## config.mk

```make
export PLATFORM = asap7
export DESIGN_NAME = reg_file_sb_flat
export DESIGN_NICKNAME = d
export VERILOG_FILES = /design/src/rtl/reg_file_sb_if.sv /design/src/rtl/reg_file_sb.sv /design/src/flat_wrapper.sv
export SDC_FILE = /design/constraint.sdc
export NUM_CORES = 1
export LEC_CHECK = 0
export ABC_AREA = 1
export ABC_CLOCK_PERIOD_IN_PS = 292
export BUFFER_PORTS_ARGS = -buffer_cell BUFx4_ASAP7_75t_R
export CAP_MARGIN = 20
export CORE_MARGIN = 1.2
export CORE_UTILIZATION = 50
export CORNER = TC
export DETAILED_ROUTE_END_ITERATION = 16
export PLACE_DENSITY = 0.65
export SYNTH_ARGS = -nofsm -noshare
export SYNTH_HDL_FRONTEND = slang
export SYNTH_SLANG_ARGS = --single-unit
```

## constraint.sdc

```tcl
# times in ps, capacitances in fF
create_clock -name clk -period 292 [get_ports clk]
set_input_delay 58.4 -clock clk [delete_from_list [all_inputs] [get_ports clk]]
set_output_delay 58.4 -clock clk [all_outputs]
set_load 0.5 [all_outputs]
```

## src/rtl/reg_file_sb_if.sv

```systemverilog
// Register-file bus: write port, two read ports, reserve/pending scoreboard and sweep-clear control.
interface reg_file_sb_if #(
  parameter int DATA_W = 16,
  parameter int ADDR_W = 3
);
  logic              we;
  logic [ADDR_W-1:0] wa;
  logic [DATA_W-1:0] wd;
  logic [ADDR_W-1:0] ra1;
  logic [ADDR_W-1:0] ra2;
  logic [DATA_W-1:0] rd1;
  logic [DATA_W-1:0] rd2;
  logic              rsv;
  logic [ADDR_W-1:0] rsv_addr;
  logic              pend1;
  logic              pend2;
  logic              clr_req;
  logic              clr_busy;

  modport master (
    output we, wa, wd, ra1, ra2, rsv, rsv_addr, clr_req,
    input  rd1, rd2, pend1, pend2, clr_busy
  );

  modport slave (
    input  we, wa, wd, ra1, ra2, rsv, rsv_addr, clr_req,
    output rd1, rd2, pend1, pend2, clr_busy
  );
endinterface

```

## src/rtl/reg_file_sb.sv

```systemverilog
// Two-read/one-write register file with a pending-bit scoreboard and a one-entry-per-cycle sweep clear.
// Define RF_BYPASS_EN to forward same-cycle write data to matching read ports.
module reg_file_sb #(
  parameter int DATA_W = 16,
  parameter int ADDR_W = 3
) (
  input  logic         clk,
  input  logic         rst,
  reg_file_sb_if.slave bus
);

  localparam int DEPTH = 1 << ADDR_W;
  localparam logic [ADDR_W-1:0] LAST = {ADDR_W{1'b1}};

  typedef enum logic {IDLE, CLEAR} state_t;

  state_t            state_q, state_d;
  logic [ADDR_W-1:0] ptr_q, ptr_d;
  logic [DATA_W-1:0] mem_q [DEPTH];
  logic [DATA_W-1:0] mem_d [DEPTH];
  logic [DEPTH-1:0]  pend_q, pend_d;
  logic              busy;

  assign busy         = (state_q == CLEAR);
  assign bus.clr_busy = busy;

  // Sweep sequencer: a clr_req seen mid-sweep is ignored because only IDLE looks at it.
  always_comb begin
    state_d = state_q;
    ptr_d   = ptr_q;
    case (state_q)
      IDLE: begin
        if (bus.clr_req) begin
          state_d = CLEAR;
          ptr_d   = '0;
        end
      end
      CLEAR: begin
        if (ptr_q == LAST) begin
          state_d = IDLE;
          ptr_d   = '0;
        end else begin
          ptr_d = ptr_q + 1'b1;
        end
      end
      default: begin
        state_d = IDLE;
        ptr_d   = '0;
      end
    endcase
  end

  // Storage update; the reserve is applied after the write so it wins on an address collision.
  always_comb begin
    mem_d  = mem_q;
    pend_d = pend_q;
    if (busy) begin
      mem_d[ptr_q]  = '0;
      pend_d[ptr_q] = 1'b0;
    end else begin
      if (bus.we) begin
        mem_d[bus.wa]  = bus.wd;
        pend_d[bus.wa] = 1'b0;
      end
      if (bus.rsv) begin
        pend_d[bus.rsv_addr] = 1'b1;
      end
    end
  end

  always_ff @(posedge clk) begin
    if (rst) begin
      state_q <= IDLE;
      ptr_q   <= '0;
      pend_q  <= '0;
      for (int i = 0; i < DEPTH; i++) begin
        mem_q[i] <= '0;
      end
    end else begin
      state_q <= state_d;
      ptr_q   <= ptr_d;
      pend_q  <= pend_d;
      mem_q   <= mem_d;
    end
  end

`ifdef RF_BYPASS_EN
  logic fwd1, fwd2, rsvHit;

  // A forwarded read reports pending only when the same cycle also reserves that register.
  assign fwd1      = bus.we && !busy && (bus.ra1 == bus.wa);
  assign fwd2      = bus.we && !busy && (bus.ra2 == bus.wa);
  assign rsvHit    = bus.rsv && (bus.rsv_addr == bus.wa);
  assign bus.rd1   = fwd1 ? bus.wd : mem_q[bus.ra1];
  assign bus.rd2   = fwd2 ? bus.wd : mem_q[bus.ra2];
  assign bus.pend1 = fwd1 ? rsvHit : pend_q[bus.ra1];
  assign bus.pend2 = fwd2 ? rsvHit : pend_q[bus.ra2];
`else
  assign bus.rd1   = mem_q[bus.ra1];
  assign bus.rd2   = mem_q[bus.ra2];
  assign bus.pend1 = pend_q[bus.ra1];
  assign bus.pend2 = pend_q[bus.ra2];
`endif

endmodule

```

## src/flat_wrapper.sv

```systemverilog
// flat-port wrapper written by rule: the top's interface ports become plain ports
module reg_file_sb_flat 
#(
  parameter int DATA_W = 16,
  parameter int ADDR_W = 3
)
  (clk, rst, bus_we, bus_wa, bus_wd, bus_ra1, bus_ra2, bus_rsv, bus_rsv_addr, bus_clr_req, bus_rd1, bus_rd2, bus_pend1, bus_pend2, bus_clr_busy);
  reg_file_sb_if #(.DATA_W(DATA_W), .ADDR_W(ADDR_W)) bus_i ();
  input  logic clk;
  input  logic rst;
  input wire logic [$bits(bus_i.we)-1:0] bus_we;
  input wire logic [$bits(bus_i.wa)-1:0] bus_wa;
  input wire logic [$bits(bus_i.wd)-1:0] bus_wd;
  input wire logic [$bits(bus_i.ra1)-1:0] bus_ra1;
  input wire logic [$bits(bus_i.ra2)-1:0] bus_ra2;
  input wire logic [$bits(bus_i.rsv)-1:0] bus_rsv;
  input wire logic [$bits(bus_i.rsv_addr)-1:0] bus_rsv_addr;
  input wire logic [$bits(bus_i.clr_req)-1:0] bus_clr_req;
  output wire logic [$bits(bus_i.rd1)-1:0] bus_rd1;
  output wire logic [$bits(bus_i.rd2)-1:0] bus_rd2;
  output wire logic [$bits(bus_i.pend1)-1:0] bus_pend1;
  output wire logic [$bits(bus_i.pend2)-1:0] bus_pend2;
  output wire logic [$bits(bus_i.clr_busy)-1:0] bus_clr_busy;
  assign bus_i.we = bus_we;
  assign bus_i.wa = bus_wa;
  assign bus_i.wd = bus_wd;
  assign bus_i.ra1 = bus_ra1;
  assign bus_i.ra2 = bus_ra2;
  assign bus_i.rsv = bus_rsv;
  assign bus_i.rsv_addr = bus_rsv_addr;
  assign bus_i.clr_req = bus_clr_req;
  assign bus_rd1 = bus_i.rd1;
  assign bus_rd2 = bus_i.rd2;
  assign bus_pend1 = bus_i.pend1;
  assign bus_pend2 = bus_i.pend2;
  assign bus_clr_busy = bus_i.clr_busy;
  reg_file_sb #(.DATA_W(DATA_W), .ADDR_W(ADDR_W)) u_core (.clk(clk), .rst(rst), .bus(bus_i));
endmodule
```

==> results.md, run 1 <==
- Run status: complete, but fails checks
- Failing checks: negative setup slack
- Post-synth top area cell: DFFHQNx1
- Worst Path Buf+Inv: 1
- Drt pass-1 iters: 4
- DRC errors left: 0
- Critical path arrival: 255 ps
- Delay-heaviest family, CP: simple AND/OR/NAND/NOR gates
- Max Freq: 3190 MHz
- Vias in the first global route: 10500
- Die height: 20.8 um
- Routed vias: 11800
- RSZ-0062 raised after global routing: yes
- Setup crit start kind: flop
- LEAKAGE: 155 nW
- Peak VDD IR: 0.00419 V
- Flip-flop and latch area: 40.8 um2
- Post-DRT Antenna Nets: 0
- Final Worst Setup Slack: -21.2 ps
- DR iter-0 viols: 213
- Synth Area per Inst: 0.133 um2
- Htree depth: 4
- Min Tclk post-route: 313 ps
- IO Port Bufs: 67
- Placer Congestion: between 0.5 and 0.6
- TritonCTS buffer count: 17
- Worst-Skew Late Latency: 85 ps
- Highest cell delay on the worst timing path: 67 ps
- CTS Hold Bufs: 0
- I/O pin count: 68
- R2R depth: 6
- Reg-to-reg critical path endpoint: u_core.mem_q[92]
- Area Growth Syn to Fin: 9.58%
- Die extent in x: 20.8 um
- Core region area: 332 um2
- Dpl hpwl: 2.89 mm
- Final number of setup-violating endpoints: 34
- Hold crit path type: input port to flop
- Setup Skew: 4.81 ps
- Worst-path cell chain: NAND2x1 > AND3x1 > OAI21x1 > NAND2x1 > BUFx4f
- Total track usage: 11.9%
- Mapped cell area: 170 um2
- Final core occ: a little under three fifths
- Overflow after GRT: 0
- Total power: roughly 1.5 mW
- Max clock buf depth: 2
- Hold depth: 3
- Synth top area share: 24.1%
- Post-synth ARST share: 0%
- Reg2reg setup slack: 29 ps
- Multi-input logic area: 111 um2
- Critical Path RT: 234 ps
- WHS Endpoint: u_core.pend_q[4]
- Worst Setup End Kind: output pin
- Clock sinks: 140
- Cell variety after synth: 26
- Post-Route Setup TNS: -466 ps
- Pwr dens: about 8000 nW/um2
- Worst slew margin: 63.3%
- Final period util: 107%
- Ys flop type: DFFHQNx1
- First-pass GRT wire length: roughly 6.3 mm
- Final Hold Vio Count: 0
- Max Transition Viols Final: 0
- Wirelength per Cell: 2.88 um
- Mapped Cells: approximately 1300
- Sequential share of the synthesized area: 24.1%
- Seq cells post-synth: 140
- Hold_sp: bus_rsv_addr[1]
- Site row count: 67
- CTS Root Cell: BUFx4
- Routed wire length: 4.24 mm
- Syn Nets: 1307
- Pin count of the biggest net entering global routing: 69
- Vias/cell: 8.05
- WS Path Type: flop to output pin
- Critical path fanouts, max: 3
- Starting Density: approximately 51%
- RR Startpoint: u_core.bus.clr_busy
- CTS clock-pin slew for the worst setup and hold paths: 16 ps
- Top post-synthesis cells by area: DFFHQNx1, NAND3x1, AOI211x1
- Ratio of cells with drive above 1 in the final layout: roughly a quarter
- Warnings, synthesis: 1
- CTS tree: done
- Max-Cap Viols: 0
- Fillers: between 1500 and 2000
- Area of the die: 433 um2
- Top cell by count, worst path: NAND2x1
- Worst-margin pin slew: about 120 ps
- N_diodes: 0
- Crit-path slowest cell: DFFHQNx1
- Layout Nets: 1354
==> cell usage after synthesis (3+ instances only) <==
master and instances:
NAND3x1 254, INVx1 152, DFFHQNx1 140, AOI21x1 136
NAND2x1 111, AND2x2 105, AOI211x1 102, BUFx2 85
OAI21x1 68, AND3x1 35, BUFx3 18, BUFx6f 11
NAND2x2 10, NAND3x2 10, OR4x1 8, BUFx4f 6
NOR2x1 5, NOR2x2 4, AO21x1 3
==> flip-flops by register name (all words and copies together), names as in the netlist <==
| signal | flops |
|---|---|
| u_core.pend_q | 8 |
| u_core.bus.clr_busy | 1 |
| u_core.mem_q | 128 |
| u_core.ptr_q | 3 |
==> layout by cell type (no fill, tap or decap), types with 5 or more instances in the layout <==
| master | n |
|---|---|
| BUFx4f | 39 |
| BUFx3 | 39 |
| AND3x1 | 35 |
| NAND3x2 | 10 |
| BUFx4 | 33 |
| NAND2x1 | 111 |
| BUFx6f | 41 |
| NOR2x1 | 5 |
| DFFHQNx1 | 140 |
| AND2x2 | 105 |
| OR4x1 | 8 |
| BUFx10 | 22 |
| NAND2x2 | 10 |
| AOI21x1 | 136 |
| NAND3x1 | 254 |
| OAI21x1 | 68 |
| INVx1 | 149 |
| INVx2 | 5 |
| AOI211x1 | 102 |
==> logic make-up (layout without fill, tap and decap cells) <==
| logic type | count (synthesis) | count (layout) | share of synthesized area [%] |
|---|---|---|---|
| and+or+nand+nor | 543 | 543 | 40.7 |
| AOI/OAI and AO/OA | 313 | 313 | 25.0 |
| buffers and inverters | 278 | 338 | 10.3 |
| DFF | 140 | 140 | 24.1 |
==> worst max path at each step <==
stage | slack (ps) | from | end | cells after the start
6_report | -21 | u_core.mem_q[99] | bus_rd1[3] | 5
5_1_grt | -31 | u_core.mem_q[99] | bus_rd1[3] | 5
4_1_cts | -25 | u_core.mem_q[99] | bus_rd2[3] | 5
3_5_place_dp | -14 | bus_ra2[0] | bus_rd2[1] | 8
3_3_place_gp | -11 | bus_ra1[0] | bus_rd1[7] | 8
2_1_floorplan | 19 | bus_ra1[2] | bus_rd1[10] | 5
==> worst reg2reg max path, stage by stage (launching register included) <==
cell,delay [ps]
DFFHQNx1,55
BUFx3,25
NAND2x2,19
NOR2x2,33
BUFx6f,57
NAND3x1,48
AOI21x1,16
==> stage by stage <==
stage | instances | setup WS (ps) | hold WS, ps | cell area (um2)
after global placement | 1428 | -11.3 | 78.6 | 179
after detailed placement | 1428 | -14.3 | 78.5 | 179
after floorplan | 1274 | 19.4 | 71.3 | 170
after global routing | 1468 | -30.5 | 3.95 | 186
after CTS | 1468 | -24.5 | 4.58 | 186
final | 1468 | -21.2 | 7.53 | 186
==> per-layer routing <==
| metal | wire length (um) | global-route usage, % | vias to the layer above | share of wire (%) |
|---|---|---|---|---|
| M3 | 2120 | 24.3 | 661 | 50 |
| M2 | 1650 | 28.8 | 6747 | 39 |
| M4 | 415 | 2.79 | 35 | 9.8 |
| M5 | 49 | 1.57 | 0 | 1.2 |
| M6 | 0 | 0 | 0 | 0 |
| M1 | - | - | 4375 | - |
| M7 | 0 | 0 | - | 0 |
==> area by class of cell <==
class / instances / share of cell area [%]
tap: 134 / 2.10
clock inverter: 3 / 0.118
timing repair buffer: 152 / 9.57
sequential: 140 / 22.0
inverter: 154 / 3.66
multi-input combinational: 856 / 59.9
clock buffer: 29 / 2.66
==> timing repair <==
| item | in CTS | in global routing |
|---|---|---|
| endpoints found under the setup margin | 35 | 34 |
| gates resized for setup | 36 | 2 |
| pin swaps | 151 | 16 |
| setup buffers | 8 | 0 |
==> report_power, final <==
part | switching (mW) | leakage [nW] | internal [mW]
Sequential | 0.0105 | 30.8 | 0.585
Clock | 0.231 | 7.31 | 0.338
Combinational | 0.206 | 117 | 0.122
Total | 0.448 | 155 | 1.04
(Power assumes the default switching activity.)
==> run 2: changes to the inputs <==
ABC_CLOCK_PERIOD_IN_PS = 307   (was 292)
clock period = 307 ps   (was 292 ps; I/O delays follow)
==> run 2 against run 1 <==
  * The run still ends with negative setup slack unresolved
  * Sequential share of layout area barely moved
  * Sequential power is 4.9% lower
  * Count of clock-buffer cells in the layout increased by 1
  * Global-route usage is 0.092 points lower
  * Wire length down 0.83%
  * Sequential cell count stayed put
  * Worst setup slack got worse by 0.12 ps
  * Clock skew about the same
  * Critical endpoint is now bus_rd1[7]
  * Largest power group is now clock
  * Highest routed layer is now M6
==> results.md, run 2 (same netlist as run 1, synthesis figures left out) <==
- Run status: complete, but fails checks
- Failing checks: negative setup slack
- DRC errors left: 0
- DR iter-0 viols: 230
- Max-Cap Viols: 0
- CTS clock-pin slew for the worst setup and hold paths: around 15 ps
- Final core occ: between 50% and 60%
- Largest regs: u_core.mem_q: 128 flops, u_core.pend_q: 8 flops, u_core.ptr_q: 3 flops
- Final period util: 107%
- Htree depth: 4
- Crit-path slowest cell: NAND2x1
- Critical path fanouts, max: 30
- Post-DRT Antenna Nets: 0
- Max clock buf depth: 2
- Starting Density: 51.1%
- Worst-path cell chain: BUFx4 > INVx2 > BUFx10 > NAND2x1 > AND3x1 > OAI21x1 > NAND2x1 > BUFx4f
- Delay-heaviest family, CP: buffers and inverters
- Vias/cell: around 8.1
- Max Transition Viols Final: 0
- Dpl hpwl: 2.85 mm
- Wirelength per Cell: 2.89 um
- Overflow after GRT: 0
- Placed Instances: between 1000 and 1500
- Total track usage: 11.8%
- Area Growth Syn to Fin: 9.34%
- LEAKAGE: roughly 150 nW
- Hold crit path type: input port to flop
- Peak VDD IR: approximately 0.0038 V
- IO Port Bufs: 67
- Fin cells: 1453
- Die extent in x: 20.8 um
- RSZ-0062 raised after global routing: yes
- Fillers: around 1700
- Number of cells on the critical path: 8
- Die height: about 21 um
- Worst Setup End Kind: output pin
- Drt pass-1 iters: 6
- Worst slew margin: between 50 and 60%
- Placer Congestion: 0.573
- CTS Root Cell: BUFx4
- Worst-margin pin slew: 145 ps
- I/O pin count: 68
- Critical path arrival: roughly 270 ps
- Setup crit start kind: input port
- Multi-input logic area: 112 um2
- Setup Skew: 4.83 ps
- Critical Path RT: 246 ps
- Ratio of cells with drive above 1 in the final layout: a little under a quarter
- Commonest cells after routing, fill and taps aside: NAND3x1, INVx1, DFFHQNx1
- R2R depth: 6
- First-pass GRT wire length: ~6.3 mm
- Flip-flop and latch area: 40.8 um2
- Pin count of the biggest net entering global routing: 44
- TritonCTS buffer count: 17
- Hold depth: 3
- Min Tclk post-route: 328 ps
- Area of the die: 433 um2
- Clock sinks: 140
- Top cell by count, worst path: NAND2x1
- Highest cell delay on the worst timing path: 30 ps
- CTS tree: done
- Largest register FFs: 128
- WS Path Type: input port to output pin
- Vias in the first global route: between 10000 and 15000
- Final Worst Setup Slack: -21.4 ps
- Max Freq: just over 3000 MHz
- Final Hold Vio Count: 0
- Site row count: 67
- Final number of setup-violating endpoints: 26
- Worst Path Buf+Inv: 4
- Most common cell after layout, fill and taps aside: NAND3x1
- Worst-Skew Late Latency: 86 ps
- Largest register by flop count: u_core.mem_q
- Routed vias: about 12000
- N_diodes: 0
- Pwr dens: 7990 nW/um2
- Layout Nets: 1341
- Core region area: 332 um2
- Routed wire length: 4.20 mm
run 2: layout make-up:
type,instances,area share (%)
Clock buffer,30,3.16
Inverter,154,3.66
Multi-Input combinational cell,856,60.2
Sequential cell,140,22.0
Tap cell,134,2.11
Timing Repair Buffer,139,8.85
run 2: power by group:
group,total (mW),internal [mW],switching (mW)
clock,0.607,0.389,0.218
sequential,0.566,0.557,0.00991
combinational,0.309,0.114,0.195
run 2: timing repair:
item | CTS | global route
pin swaps | 156 | 14
setup buffers | 2 | 3
cloned | 0 | 0
hold buffers | 0 | 0
setup endpoints to repair | 35 | 35
resized for setup | 35 | 6
run 2: path summary, 6_finish.rpt:
check / endpoint / start / slack, ps
worst max-delay path: bus_rd1[7] / bus_ra1[0] / -21
worst min-delay path: u_core.pend_q[5] / bus_rsv_addr[1] / 11
worst max register to register: u_core.mem_q[80] / u_core.bus.clr_busy / 28
worst min register to register: u_core.mem_q[71] / u_core.mem_q[71] / 80
run 2: metal layers:
layer  share of wire [%]  wire length (um)  track usage [%]
M2                    39              1650             28.6
M7                     0                 0                0
M3                    50              2110             24.1
M6                 0.071                 3                0
M5                   1.6                66             2.13
M4                   8.7               367             2.24
run 2: worst reg2reg max path: cells and delay by family, from the launching register on:
kind	cells	stage delay (ps)
AND/OR/NAND/NOR	3	118
buffers and inverters	2	79
flip-flops	1	57
AO/OA/AOI/OAI	1	15
run 2: stage by stage:
stage	setup TNS [ps]	hold WS [ps]	setup slack (ps)	total power, mW	cell area, um2
final	-154	11.1	-21.4	1.48	185
after global routing	-467	5.14	-20.2	1.51	185
after global placement	-1.15	78.0	-1.15	0.884	178
after floorplan	0	74.3	28.4	0.817	170
after detailed placement	0	78.6	0.212	0.885	178
after CTS	-145	7.14	-10.7	1.48	185
==> run 3: changes to the inputs <==
SKIP_CTS_REPAIR_TIMING = 1   (was not set)
==> run 3 against run 2 <==
  * The flow still finishes with violations (negative setup slack)
  * Final cell count about the same
  * Wire length about the same
  * First-iteration DRC count decreased by 4.8%
  * Largest cell class unchanged
==> results.md, run 3 (same netlist as run 1, synthesis figures left out) <==
- Multi-input logic area: 112 um2
- Total power: 1.48 mW
- Worst-Skew Late Latency: 85 ps
- Crit-path slowest cell: BUFx10
- Drt pass-1 iters: 6
- Setup WS pre-CTS: 0.212 ps
- TritonCTS buffer count: 17
- Htree depth: 4
- First-pass GRT wire length: 6.24 mm
- Ratio of cells with drive above 1 in the final layout: 23.6%
- Dpl hpwl: between 2 and 3 mm
- Die height: 20.8 um
- Hold crit path type: input port to flop
- Pwr dens: ~8000 nW/um2
- Overflow after GRT: 0
- M4 wire len: around 370 um
- Wl on M2: about 1.7 mm
- Hold_sp: bus_rsv_addr[1]
- Max clock buf depth: 2
- Critical Path RT: 246 ps
- Layout Nets: between 1000 and 1500
- RSZ-0062 raised after global routing: yes
- I/O pin count: 68
- Critical path fanouts, max: 30
- R2R depth: 5
- Max-Cap Viols: 0
- Pin count of the biggest net entering global routing: 44
- Worst slew margin: a little over half
- Setup Skew: roughly 4.6 ps
- Clock sinks: 140
- Most common cell after layout, fill and taps aside: NAND3x1
- Area of the die: 433 um2
- Max Transition Viols Final: 0
- Worst-margin pin slew: 147 ps
- DR iter-0 viols: 219
- Core region area: 332 um2
- Largest regs: u_core.mem_q: 128 flops, u_core.pend_q: 8 flops, u_core.ptr_q: 3 flops
- Run status: complete, but fails checks
- N_diodes: 0
- Fillers: ~1700
- Commonest cells after routing, fill and taps aside: NAND3x1, INVx1, DFFHQNx1
- Final Worst Setup Slack: -15.6 ps
- Post-DRT Antenna Nets: 0
- CTS clock-pin slew for the worst setup and hold paths: 16 ps
- Vias in the first global route: 10400
- WHS Endpoint: u_core.pend_q[5]
- Reg2reg setup slack: 34 ps
- Failing checks: negative setup slack
- Max Freq: 3100 MHz
- Vias/cell: 8.07
- Largest register FFs: 128
- Die extent in x: 20.8 um
- Starting Density: 51.1%
- IO Port Bufs: 67
- M3 Wirelength: 2.10 mm
- Routed vias: about 12000
- Peak VDD IR: 0.00379 V
- Largest register by flop count: u_core.mem_q
- Setup crit start kind: input port
- Area Growth Syn to Fin: 9.30%
- LEAKAGE: 155 nW
- Final Hold Vio Count: 0
- Site row count: 67
- Flip-flop and latch area: 40.8 um2
- DRC errors left: 0
- Routed wire length: between 4 and 5 mm
- Highest cell delay on the worst timing path: between 20 and 30 ps
- Delay-heaviest family, CP: buffers and inverters
- WS Path Type: input port to output pin
- CTS Root Cell: BUFx4
- Critical path arrival: 261 ps
- Reg-to-reg critical path endpoint: u_core.mem_q[80]
- Placer Congestion: 0.573
- Total track usage: 11.8%
- Worst Setup End Kind: output pin
- Worst-path cell chain: BUFx4 > INVx2 > BUFx10 > NAND2x2 > AND3x1 > OAI21x1 > NAND2x1 > BUFx4f
- CTS tree: done
- Final number of setup-violating endpoints: 29
- Final period util: 105%
- Hold depth: 3
- RR Startpoint: u_core.bus.clr_busy
- Worst Path Buf+Inv: 4
- Wirelength per Cell: approximately 2.9 um
- Min Tclk post-route: ~320 ps
-- run 3: metal layers --
| layer | GRT usage (%) | part of all wire [%] | vias up |
|---|---|---|---|
| M1 | - | - | 4348 |
| M2 | 28.3 | 40 | 6728 |
| M3 | 24.1 | 50 | 619 |
| M4 | 2.25 | 8.7 | 38 |
| M5 | 2.07 | 1.5 | 0 |
| M6 | 0 | 0 | 0 |
| M7 | 0 | 0 | - |
-- run 3: worst max path at each step --
stage / start / endpoint / slack, ps / cells past startpoint
after floorplan: bus_ra1[2] / bus_rd1[10] / 28 / 5
after global placement: bus_ra2[0] / bus_rd2[3] / -1 / 8
after detailed placement: bus_ra2[0] / bus_rd2[3] / 0.2 / 8
after CTS: u_core.mem_q[99] / bus_rd2[3] / -20 / 5
after global routing: u_core.mem_q[119] / bus_rd1[7] / -19 / 5
final: bus_ra1[0] / bus_rd1[7] / -16 / 8
-- run 3: cell type report --
cell class | instances | share of cell area, %
Tap cell | 134 | 2.11
Sequential cell | 140 | 22.0
Inverter | 154 | 3.67
Multi-Input combinational cell | 856 | 60.2
Clock buffer | 30 | 3.16
Timing Repair Buffer | 140 | 8.87
-- run 3: worst reg2reg max path, stage delays in order, from the launching register on --
cell and delay [ps]:
DFFHQNx1 63, NAND2x2 29, NOR2x2 34, BUFx6f 53
NAND3x1 68, AOI21x1 15
-- run 3: where the power goes --
group | total [mW] | leakage [nW] | internal (mW) | switching, mW
clock | 0.606 | 8.68 | 0.389 | 0.217
combinational | 0.308 | 116 | 0.113 | 0.195
sequential | 0.567 | 30.8 | 0.557 | 0.0100
-- run 3: metrics by stage --
stage	cells	instance area [um2]	utilization (%)	hold WS, ps	setup TNS (ps)
6_report	1454	185	55.8	11.1	-135
5_1_grt	1454	185	55.8	5.07	-470
4_1_cts	1448	184	55.4	7.14	-453
3_5_place_dp	1418	178	53.7	78.6	0
3_3_place_gp	1418	178	53.7	78.0	-1.15
2_1_floorplan	1274	170	-	74.3	0
